<file path="src/rtl/prediction_queue_pkg.sv">
// Shared branch-prediction types: the RV32I machine word and the in-flight
// prediction entry recorded by fetch.
`timescale 1ns/1ps
package prediction_queue_pkg;

  typedef logic [31:0] rv32i_word;

  typedef struct packed {
    rv32i_word pc;
    rv32i_word pred_next_pc;
  } pred_entry_t;

endpackage

</file>
<file path="src/rtl/prediction_queue.sv">
// In-order queue of predicted control-flow instructions. It checks each
// execute resolution against the recorded prediction and drives the
// predictor update / fetch redirect port.
`timescale 1ns/1ps
module prediction_queue
  import prediction_queue_pkg::*;
#(
  parameter int unsigned DEPTH = 8
) (
  input  logic                     clk,
  input  logic                     rst,
  input  logic                     push_valid,
  input  rv32i_word                push_pc,
  input  rv32i_word                push_pred_next_pc,
  output logic                     push_ready,
  input  logic                     resolve_valid,
  input  rv32i_word                resolve_next_pc,
  input  logic                     flush,
  output logic                     predict_en,
  output logic                     predictionFailed,
  output rv32i_word                resolved_pc,
  output rv32i_word                expected_next_pc,
  output logic [$clog2(DEPTH):0]   count,
  output logic                     resolve_error
);

  localparam int unsigned PTR_W = $clog2(DEPTH);
  localparam int unsigned CNT_W = PTR_W + 1;
  localparam logic [CNT_W-1:0] DEPTH_C = CNT_W'(DEPTH);

  pred_entry_t      mem [DEPTH];
  logic [PTR_W-1:0] head;
  logic [PTR_W-1:0] tail;
  pred_entry_t      head_entry;
  logic             do_resolve;
  logic             mispredict;
  logic             clear_q;
  logic             push_accept;

  always_comb begin
    head_entry  = mem[head];
    push_ready  = (count < DEPTH_C) || resolve_valid;
    do_resolve  = resolve_valid && (count != '0);
    mispredict  = do_resolve && (resolve_next_pc != head_entry.pred_next_pc);
    // A mispredict or flush empties the queue, so a same-cycle push is lost.
    clear_q     = flush || mispredict;
    push_accept = push_valid && push_ready && !clear_q;
  end

  // Entry storage is never reset; validity is tracked by head/count alone.
  always_ff @(posedge clk) begin
    if (push_accept) begin
      mem[tail] <= '{pc: push_pc, pred_next_pc: push_pred_next_pc};
    end
  end

  always_ff @(posedge clk or negedge rst) begin
    if (!rst) begin
      head             <= '0;
      tail             <= '0;
      count            <= '0;
      predict_en       <= 1'b0;
      predictionFailed <= 1'b0;
      resolved_pc      <= '0;
      expected_next_pc <= '0;
      resolve_error    <= 1'b0;
    end else begin
      predict_en       <= do_resolve;
      predictionFailed <= mispredict;
      if (do_resolve) begin
        resolved_pc      <= head_entry.pc;
        expected_next_pc <= resolve_next_pc;
      end
      if (resolve_valid && (count == '0)) begin
        resolve_error <= 1'b1;
      end
      if (clear_q) begin
        head  <= tail;
        count <= '0;
      end else begin
        if (push_accept) tail <= tail + PTR_W'(1);
        if (do_resolve)  head <= head + PTR_W'(1);
        count <= count + CNT_W'(push_accept) - CNT_W'(do_resolve);
      end
    end
  end

endmodule
</file>
<file path="config.mk">
export PLATFORM = ihp-sg13g2
export DESIGN_NAME = prediction_queue
export DESIGN_NICKNAME = d
export VERILOG_FILES = /design/src/rtl/prediction_queue_pkg.sv /design/src/rtl/prediction_queue.sv
export SDC_FILE = /design/constraint.sdc
export NUM_CORES = 1
export LEC_CHECK = 0
export BUFFER_PORTS_ARGS = -buffer_cell sg13g2_buf_1
export CAP_MARGIN = 20
export CORE_ASPECT_RATIO = 1.75
export CORE_UTILIZATION = 31
export DETAILED_ROUTE_END_ITERATION = 10
export PLACE_DENSITY = 0.44
export SLEW_MARGIN = 20
export SYNTH_ARGS = -nofsm -noshare
export SYNTH_HDL_FRONTEND = slang
export SYNTH_SLANG_ARGS = --single-unit
</file>
<file path="constraint.sdc">
create_clock -name clk -period 2.3 [get_ports clk]
set_input_delay 0.115 -clock clk [delete_from_list [all_inputs] [get_ports clk]]
set_output_delay 0.115 -clock clk [all_outputs]
set_load 0.005 [all_outputs]
</file>
==> flow_summary.ini, run 1 <==
[hold_path]
hp-class = primary input to register

[final_layout]
drive_above_1_share_pct = 10.8
register_area_um2 = 28900
final_common_cell = dfrbpq_1
multiInputGateArea_um2 = 17900
fin_area_um2 = 63400
mostFrequentLayoutCells = dfrbpq_1, mux2_1, tiehi, buf_1, buf_16
final_nets = 2788
n_fill_cell = 9227
area_delta_synth_final_pct = 27.2

[yosys]
syn_area_per_cell_um2 = 28.5
synthDistinctLibCells = 36
synth.area.top_cells = dfrbpq_1, mux2_1, mux4_1
synth_seq_cells = 589
synthCells = 1752
ys_seq_area_share_pct = 57.9
synth_top_cell_by_area = dfrbpq_1
synth_top_area_share_pct = 57.9
syn_area_um2 = 49900
ys.flop_type = dfrbpq_1
yosys_warnings = 1

[critical_path]
crit_type = register to register
cp.required_ns = 2.53
end_kind = register
startpoint_type = register
worst-path-max-fanout = 8
crit_arrival_ns = 2.61

[floorplan]
io_pins = 173
num_rows = 139
die_w_um = 338
chipHeight_um = 566
nWellTaps = 0
initial_core_util_pct = 31.3
coreArea_um2 = 159000
die_area_um2 = 191000

[clock_network]
h-tree-depth = 4
cts_tree = built
cts_inserted_buffers = 91
clk_pin_slew_ns = 0.03
cts_root_buffer = buf_16
insertion_delay_ns = 0.35
clockBufferDepth = 3
cts_sinks = 589

[sta]
rsz0062_at_grt = yes
clock.fmax_ghz = 0.421
drv_fanout = 1
fin_crit_sh_pct = 103
fin_worst_skew_ns = 0.0149
finalSetupTns_ns = -2.55
fin_crit_ns = 2.38
finalHoldViolCount = 0
worst_pin_slew_ns = 0.455
maxSlewViolCount = 0
finalSetupViolCount = 196
relSlewSlack_pct = 81.8
setup_slack_ns = -0.0760

[status]
status = complete, but fails checks
violations = max-fanout violations, negative setup slack

[placement]
globalplace.congestion = 0.483
place_area_um2 = 55400
pre_cts_slack_ns = -0.519
dp_hpwl_mm = 75.4
portBuffers = 172

[power]
finalPower_mw = 43.8
powerDensity_nw_per_um2 = 690
irDropWorstVdd_mv = 11.7
power_leakage_nw = 6530

[detailed_routing]
routed_wirelength_mm = 100
vias_per_cell = 5.80
via_count = 15600
wire_per_inst_um = 37.3
drt-pass1-iter-count = 4
remaining_drc_errors = 0
first_iter_violations = 510
final_antenna_net_count = 0

[grt]
grt_pass1_wl_mm = 147
first_global_vias = 17800
grt_max_degree = 17
gr-total-overflow = 0
grtUsageTotal_pct = 6.88
antenna_found_initial = 2

[flow_run]
drv_cap = 0
stage by stage:
step	hold slack, ns	utilization, %	std cells
floorplan	0.212	-	2263
global placement	0.273	34.8	2478
detailed placement	0.276	34.8	2480
CTS	0.000470	39.6	2678
global route	0.00257	39.9	2693
finish	0.0728	39.9	2693
power by group:
part | internal [mW] | switching [mW]
Combinational | 7.70 | 4.50
Clock | 6.15 | 3.19
Sequential | 20.5 | 1.69
Total | 34.4 | 9.38
registers in the layout, summed over array words and instances (netlist names):
signal,cells
expected_next_pc,32
count,4
head,3
predictionFailed,1
tail,3
predict_en,1
resolved_pc,32
mem,512
resolve_error,1
logic make-up after synthesis:
group                  share of synthesized area [%]
multiplexers                                    30.7
flip-flops                                      57.9
buffers and inverters                           6.28
AO/OA/AOI/OAI                                   1.70
XOR/XNOR                                        1.11
other                                         0.0146
AND/OR/NAND/NOR                                 2.36
critical path, cell delays in order (launching register included):
cell	delay, ns
dfrbpq_2	0.20
buf_16	0.09
buf_16	0.08
buf_1	0.09
mux4_1	0.24
mux2_2	0.17
xnor2_1	0.09
nand2_1	0.08
nor4_2	0.17
buf_2	0.14
and4_1	0.19
buf_8	0.10
o21ai_1	0.14
buf_8	0.16
buf_1	0.09
buf_8	0.08
mux2_1	0.12
final cells by class:
type,count,share of cell area (%)
tie cells,512,5.86
inverters,8,0.0715
diodes,1,0.00858
clock buffers,98,6.97
flip-flops and latches,589,45.5
repair buffers,521,13.4
multi-input cells,964,28.2
Yosys cell counts (3+ instances only):
cell type,instances
nor2b_1,33
a21oi_2,3
buf_8,55
buf_4,5
xnor2_1,34
nor4_1,7
buf_16,20
xor2_1,4
nor3_1,8
nand3_1,4
a21oi_1,40
buf_2,6
dfrbpq_1,589
mux4_1,126
buf_1,104
o21ai_1,43
mux2_1,577
nand4_1,11
nor2_1,14
inv_1,7
nand2_1,42
per-layer routing:
metal	vias up	routed length, um	GRT usage [%]
Metal5	-	14	0
Metal1	8364	-	-
Metal3	92	44300	11.2
Metal2	7163	55200	16.6
Metal4	2	794	0.0974
path summary, 6_finish.rpt:
check	start	endpoint	slack (ns)	cells after the start
max in group asynchronous	rst	resolved_pc[11]	1.58	3
worst min-delay path	push_valid	count[3]	0.07	3
worst max register to register	head[1]	mem[1][51]	-0.08	16
worst max-delay path	head[1]	mem[1][51]	-0.08	16
min in group asynchronous	rst	expected_next_pc[29]	0.13	1
worst min register to register	resolved_pc[28]	resolved_pc[28]	0.28	2
timing repair:
| action | 4_1_cts | 5_1_grt |
|---|---|---|
| setup endpoints to repair | 522 | 518 |
| hold endpoints to repair | 261 | 0 |
| pin swaps | 19 | 9 |
| setup buffers | 34 | 16 |
| gates resized for setup | 129 | 38 |
| hold buffers | 73 | 0 |
No activity file was read; power rests on OpenSTA's default activity.
==> run 2: changes to the inputs <==
Settings changed: CORE_UTILIZATION 31 to 55, CTS_CLUSTER_DIAMETER from default to 200, PLACE_DENSITY 0.44 to 0.73, RECOVER_POWER from default to 25.
==> run 2 against run 1 <==
Net effect:
- final area down 1.3%
- global-route usage up 3.4 points
- clock skew is 0.0038 ns lower
- sequential share of layout area rose by 0.62 points
- sequential power hardly changed
- register-to-register slack got worse by 0.04 ns
- the run still ends with max-fanout violations, negative setup slack unresolved
==> flow_summary.ini, run 2 (synthesized netlist as in run 1, its figures left out) <==
[final_layout]
register_area_um2 = 28900
postLayoutCoreUtil_pct = 69.5
reg_top3 = mem (512), expected_next_pc (32), resolved_pc (32)
multiInputGateArea_um2 = 17900
mostFrequentLayoutCells = dfrbpq_1, mux2_1, tiehi, buf_1, buf_16
largest-register = mem
largest_reg_flops = 512
final_common_cell = dfrbpq_1
area_delta_synth_final_pct = 25.5
final_nets = 2729
antenna_cells = 0
drive_above_1_share_pct = 10.4
n_fill_cell = 3529

[sta]
fin_worst_skew_ns = 0.0110
clock.fmax_ghz = 0.413
relSlewSlack_pct = 82.2
fin_crit_ns = 2.42
drv_fanout = 1
setup_slack_ns = -0.121
rsz0062_at_grt = yes
maxSlewViolCount = 0
worst_pin_slew_ns = 0.446
hold-worst-slack_ns = 0.0577
finalSetupViolCount = 510
finalHoldViolCount = 0
fin_crit_sh_pct = 105

[grt]
first_global_vias = 17400
gr-total-overflow = 0
grtUsageTotal_pct = 10.3
grt_max_degree = 17
antenna_found_initial = 0
grt_pass1_wl_mm = 136

[critical_path]
end_kind = register
reg2regPathDepth = 13
crit_type = register to register
worst-path-max-fanout = 8
startpoint_type = register
critPathSlowestCell = dfrbpq_2
path_buf_inv = 5
crit_arrival_ns = 2.62
critical_path_depth = 13
path_delay_family = buffers and inverters
crit_chain = buf_16 -> buf_2 -> mux4_1 -> mux2_1 -> xnor2_1 -> nand4_1 -> nor3_2 -> nand4_1 -> buf_4 -> a21oi_2 -> buf_8 -> buf_16 -> mux2_1
cp.required_ns = 2.50
crit_path_max_incr_delay_ns = 0.25

[clock_network]
cts_root_buffer = buf_16
cts_inserted_buffers = 91
cts_tree = built
clockBufferDepth = 3
cts_sinks = 589
insertion_delay_ns = 0.33
h-tree-depth = 4
clk_pin_slew_ns = 0.02

[power]
swShare_pct = 21.2
power_switching_mw = 9.15
irDropWorstVdd_mv = 14.5
pwr-share-seq_pct = 51.6
powerDensity_nw_per_um2 = 691
internal_power_mw = 34.1
p_comb_share_pct = 27.1
power_leakage_nw = 2330
p_clk_share_pct = 21.3

[floorplan]
die_w_um = 263
initial_core_util_pct = 55.3
coreArea_um2 = 90100
die_area_um2 = 114000
num_rows = 105
io_pins = 173
nWellTaps = 0
chipHeight_um = 433

[detailed_routing]
routed_wirelength_mm = 91.1
final_antenna_net_count = 0
remaining_drc_errors = 0
vias_per_cell = 6.09
first_iter_violations = 784
route.metal4.wl_mm = 1.68
wl_metal3_mm = 36.6
metal2_length_mm = 52.8
via_count = 16000
wire_per_inst_um = 34.6
drt-pass1-iter-count = 5

[placement]
portBuffers = 172
dp_hpwl_mm = 67.5
globalplace.congestion = 0.496

[hold_path]
hp-class = primary input to register
whs_path_depth = 2

[status]
status = complete, but fails checks
violations = max-fanout violations, negative setup slack

[flow_run]
drv_cap = 0
run 2: cell count changes in the layout (fill, tap and decap cells not counted), moves of 3 or more:
cell	delta
dlygate4sd3_1	-40
mux2_2	-4
buf_2	-3
buf_16	+6
mux2_1	+4
buf_1	-8
buf_8	-15
run 2: worst paths after layout:
check                                     start               to  slack, ns
worst max-delay path                    head[1]       mem[6][37]      -0.12
worst min-delay path              resolve_valid    resolve_error       0.06
worst max register to register          head[1]       mem[6][37]      -0.12
worst min register to register  resolved_pc[16]  resolved_pc[16]       0.28
max in group asynchronous                   rst   resolved_pc[0]       1.47
min in group asynchronous                   rst   resolved_pc[2]       0.26
run 2: repair_timing:
item	in CTS	in global routing
gates resized for setup	102	85
endpoints found under the hold margin	33	0
setup buffers	15	22
pin swaps	13	14
hold buffers	33	0
endpoints found under the setup margin	516	515
run 2: through the flow:
step                      power [mW]  cell area, um^2  TNS (ns)  setup slack [ns]  instances
after floorplan                 30.5            53600         0             0.417       2263
final                           43.3            62600    -26.31            -0.121       2633
after global routing            44.9            62600    -80.84            -0.225       2633
after global placement          33.1            54800    -51.65            -0.145       2466
after detailed placement        33.5            54800    -57.02            -0.165       2466
after CTS                       43.1            61200     -5.24           -0.0470       2612
run 2: power by group through the flow:
stage                     Sequential [mW]  Clock [mW]  Combinational (mW)
after floorplan                      21.6           0                8.88
after global placement               22.2           0                10.9
after detailed placement             22.4           0                11.0
after CTS                            22.3        9.27                11.5
after global routing                 22.7        9.64                12.6
final                                22.3        9.23                11.7
run 2: final cells by class:
class / instances / share of cell area, %
Sequential cell: 589 / 46.1
Multi-Input combinational cell: 964 / 28.6
Timing Repair Buffer: 462 / 12.3
Clock buffer: 98 / 7.07
Tie cell: 512 / 5.94
Inverter: 8 / 0.0725
run 2: metal layers:
| layer | vias to the layer above | part of all wire, % | track usage (%) |
|---|---|---|---|
| Metal1 | 8213 | - | - |
| Metal2 | 7592 | 58 | 27.4 |
| Metal3 | 238 | 40 | 14.9 |
| Metal4 | 5 | 1.8 | 0.231 |
| Metal5 | - | 0.025 | 0 |
run 2: worst reg2reg max path: cells and delay by family, from the launching register on:
kind | cells | stage delay, ns
AND/OR/NAND/NOR | 3 | 0.59
buffers and inverters | 5 | 0.67
multiplexers | 3 | 0.51
flip-flops | 1 | 0.25
XOR/XNOR | 1 | 0.09
AO/OA/AOI/OAI | 1 | 0.18
==> run 3: changes to the inputs <==
--- a/config.mk
+++ b/config.mk
@@ -7,2 +7,3 @@
 export LEC_CHECK = 0
+export ABC_AREA = 1
 export BUFFER_PORTS_ARGS = -buffer_cell sg13g2_buf_1
==> constraint.sdc (replaced) <==
create_clock -name clk -period 2.3 [get_ports clk]
set_input_delay 0.345 -clock clk [delete_from_list [all_inputs] [get_ports clk]]
set_output_delay 0.345 -clock clk [all_outputs]
set_load 0.005 [all_outputs]
==> run 3 against run 2 <==
Net effect:
- the flow still finishes with violations (max-fanout violations, negative setup slack)
- worst hold slack improved by 0.17 ns
- via count up 60%
- core utilization up 7.4 points
- clock power increased by 1%
- count of clock-buffer cells in the layout unchanged
- sequential share of layout area is 6.1 points lower
- fmax fell by 14%
- non-clock buffer count grew 248
- worst setup slack got worse by 0.39 ns
- combinational power increased by 20%
- global-route usage rose by 2.1 points
==> flow_summary.ini, run 3 <==
[status]
status = complete, but fails checks
violations = max-fanout violations, negative setup slack

[final_layout]
drive_above_1_share_pct = 18.5
final_common_cell = o21ai_1
final_nets = 4331
reg_top3 = mem (512), expected_next_pc (32), resolved_pc (32)
antenna_cells = 0
mostFrequentLayoutCells = o21ai_1, dfrbpq_1, nand2_1, tiehi, buf_1
area_delta_synth_final_pct = 38.2
postLayoutCoreUtil_pct = 76.8
largest-register = mem
stdcell_count = 4235
largest_reg_flops = 512

[yosys]
synth.most_common_cell = nand2_1
syn_area_per_cell_um2 = 16.6
synthDistinctLibCells = 30
synth.area.top_cells = dfrbpq_1, nand2_1, o21ai_1
yosys-top-cells-count = nand2_1, o21ai_1, dfrbpq_1
ys.flop_type = dfrbpq_1
yosys_warnings = 1
ys_seq_area_share_pct = 55.2
synthCells = 3141
synth_top_area_share_pct = 55.2
synth_seq_cells = 589
syn_area_um2 = 52200
synth_top_cell_by_area = dfrbpq_1

[clock_network]
insertion_delay_ns = 0.33
cts_root_buffer = buf_16
cts_hold_buffers = 0
cts_tree = built
h-tree-depth = 4
clockBufferDepth = 3
cts_sinks = 589
cts_inserted_buffers = 91
clk_pin_slew_ns = 0.03

[detailed_routing]
vias_per_cell = 6.07
routed_wirelength_mm = 126
final_antenna_net_count = 0
first_iter_violations = 1914
wire_per_inst_um = 29.9
remaining_drc_errors = 0
drt-pass1-iter-count = 5
via_count = 25700

[critical_path]
path_delay_family = simple AND/OR/NAND/NOR gates
crit_arrival_ns = 2.95
crit_top_cell = nand2_2
end_kind = register
crit_path_max_incr_delay_ns = 0.19
startpoint_type = register
cp.required_ns = 2.44
path_buf_inv = 8
crit_chain = buf_8 -> buf_4 -> buf_2 -> nand3_1 -> nand2_1 -> nor2_1 -> nand2_1 -> nand3_1 -> nand2_2 -> nand2_2 -> nor2_2 -> nand2_2 -> nor2_2 -> nand2_2 -> nand2_2 -> nand3_1 -> buf_4 -> nor3_2 -> buf_1 -> nand2_2 -> buf_16 -> buf_8 -> buf_16 -> o21ai_1
r2r_slack_ns = -0.51
critPathSlowestCell = dfrbpq_2
crit_type = register to register
worst-path-max-fanout = 8

[sta]
drv_fanout = 1
fin_crit_ns = 2.81
relSlewSlack_pct = 78.6
maxSlewViolCount = 0
finalHoldViolCount = 0
hold-worst-slack_ns = 0.229
finalSetupViolCount = 520
rsz0062_at_grt = yes
clock.fmax_ghz = 0.356
setup_slack_ns = -0.508
fin_crit_sh_pct = 122
finalSetupTns_ns = -181.55
fin_worst_skew_ns = 0.0202
worst_pin_slew_ns = 0.536

[grt]
grt_max_degree = 17
first_global_vias = 24100
antenna_found_initial = 0
gr-total-overflow = 0
grt_pass1_wl_mm = 173
grtUsageTotal_pct = 12.4

[floorplan]
die_area_um2 = 119000
initial_core_util_pct = 55.6
die_w_um = 268
io_pins = 173
nWellTaps = 0
num_rows = 107
coreArea_um2 = 94000
chipHeight_um = 443

[power]
powerDensity_nw_per_um2 = 630
finalPower_mw = 45.5
power_leakage_nw = 2090
irDropWorstVdd_mv = 26.1

[placement]
dp_hpwl_mm = 80.9
portBuffers = 172
globalplace.congestion = 0.509
dp.cells = 4042

[hold_path]
hp-class = primary input to register

[flow_run]
drv_cap = 0
==> run 3: cell types whose count changed after synthesis, moves of 27 or more <==
cell / previous run / this run
a21oi_2: 3 / 30
nand3_1: 4 / 280
nand2_1: 42 / 786
mux2_1: 577 / 0
inv_1: 7 / 202
a21oi_1: 40 / 87
buf_1: 104 / 60
o21ai_1: 43 / 609
nand2b_1: 2 / 178
nand2_2: 0 / 49
buf_4: 5 / 70
mux4_1: 126 / 0
==> run 3: kinds of logic (layout without fill, tap and decap cells) <==
kind of cell	Yosys count	count (layout)	synth area share, %
buffers and inverters	432	1015	9.92
AND/OR/NAND/NOR	1360	1360	21.1
XOR/XNOR	10	10	0.278
AO/OA/AOI/OAI	749	749	13.5
other	1	512	0.0139
flip-flops	589	589	55.2
==> run 3: where the power goes <==
part / internal [mW] / switching, mW
logic: 6.40 / 7.57
registers: 20.3 / 1.89
clock network: 6.15 / 3.17
total: 32.9 / 12.6
==> run 3: metal layers <==
layer	part of all wire (%)	routed length, um	track usage, %
Metal4	10	13300	1.06
Metal2	52	66300	33.0
Metal5	0.093	117	0
Metal3	37	46700	17.5
==> run 3: cell type report <==
type / count / area (um^2)
flip-flops and latches: 589 / 28900
fillers: 3510 / 21800
multi-input cells: 2119 / 19000
repair buffers: 710 / 15000
clock buffers: 98 / 4420
tie cells: 512 / 3720
inverters: 207 / 1210
==> run 3: final timing paths <==
| kind | startpoint | endpoint | cells after the start |
|---|---|---|---|
| max in group asynchronous | rst | expected_next_pc[6] | 3 |
| worst min-delay path | resolve_next_pc[3] | expected_next_pc[3] | 3 |
| worst max-delay path | head[0] | mem[3][3] | 24 |
| worst min register to register | mem[4][63] | mem[4][63] | 2 |
| min in group asynchronous | rst | head[1] | 1 |
| worst max register to register | head[0] | mem[3][3] | 24 |
==> run 3: through the flow <==
stage | instance area, um^2 | setup slack [ns]
after global placement | 58900 | -0.234
after global routing | 72200 | -0.599
after detailed placement | 58900 | -0.367
final | 72200 | -0.508
after floorplan | 55900 | 0.330
after CTS | 68500 | -0.179
==> run 3: timing repair <==
item / CTS / global route
setup buffers: 57 / 55
pin swaps: 13 / 33
setup endpoints to repair: 520 / 528
gates resized for setup: 409 / 402
==> run 3: worst register-to-register path: cells and delay by family, from the launching register on <==
family                 cells  stage delay (ns)
and+or+nand+nor           15             1.36
buffers and inverters      8             0.86
DFF                        1             0.19
AOI/OAI and AO/OA          1             0.19
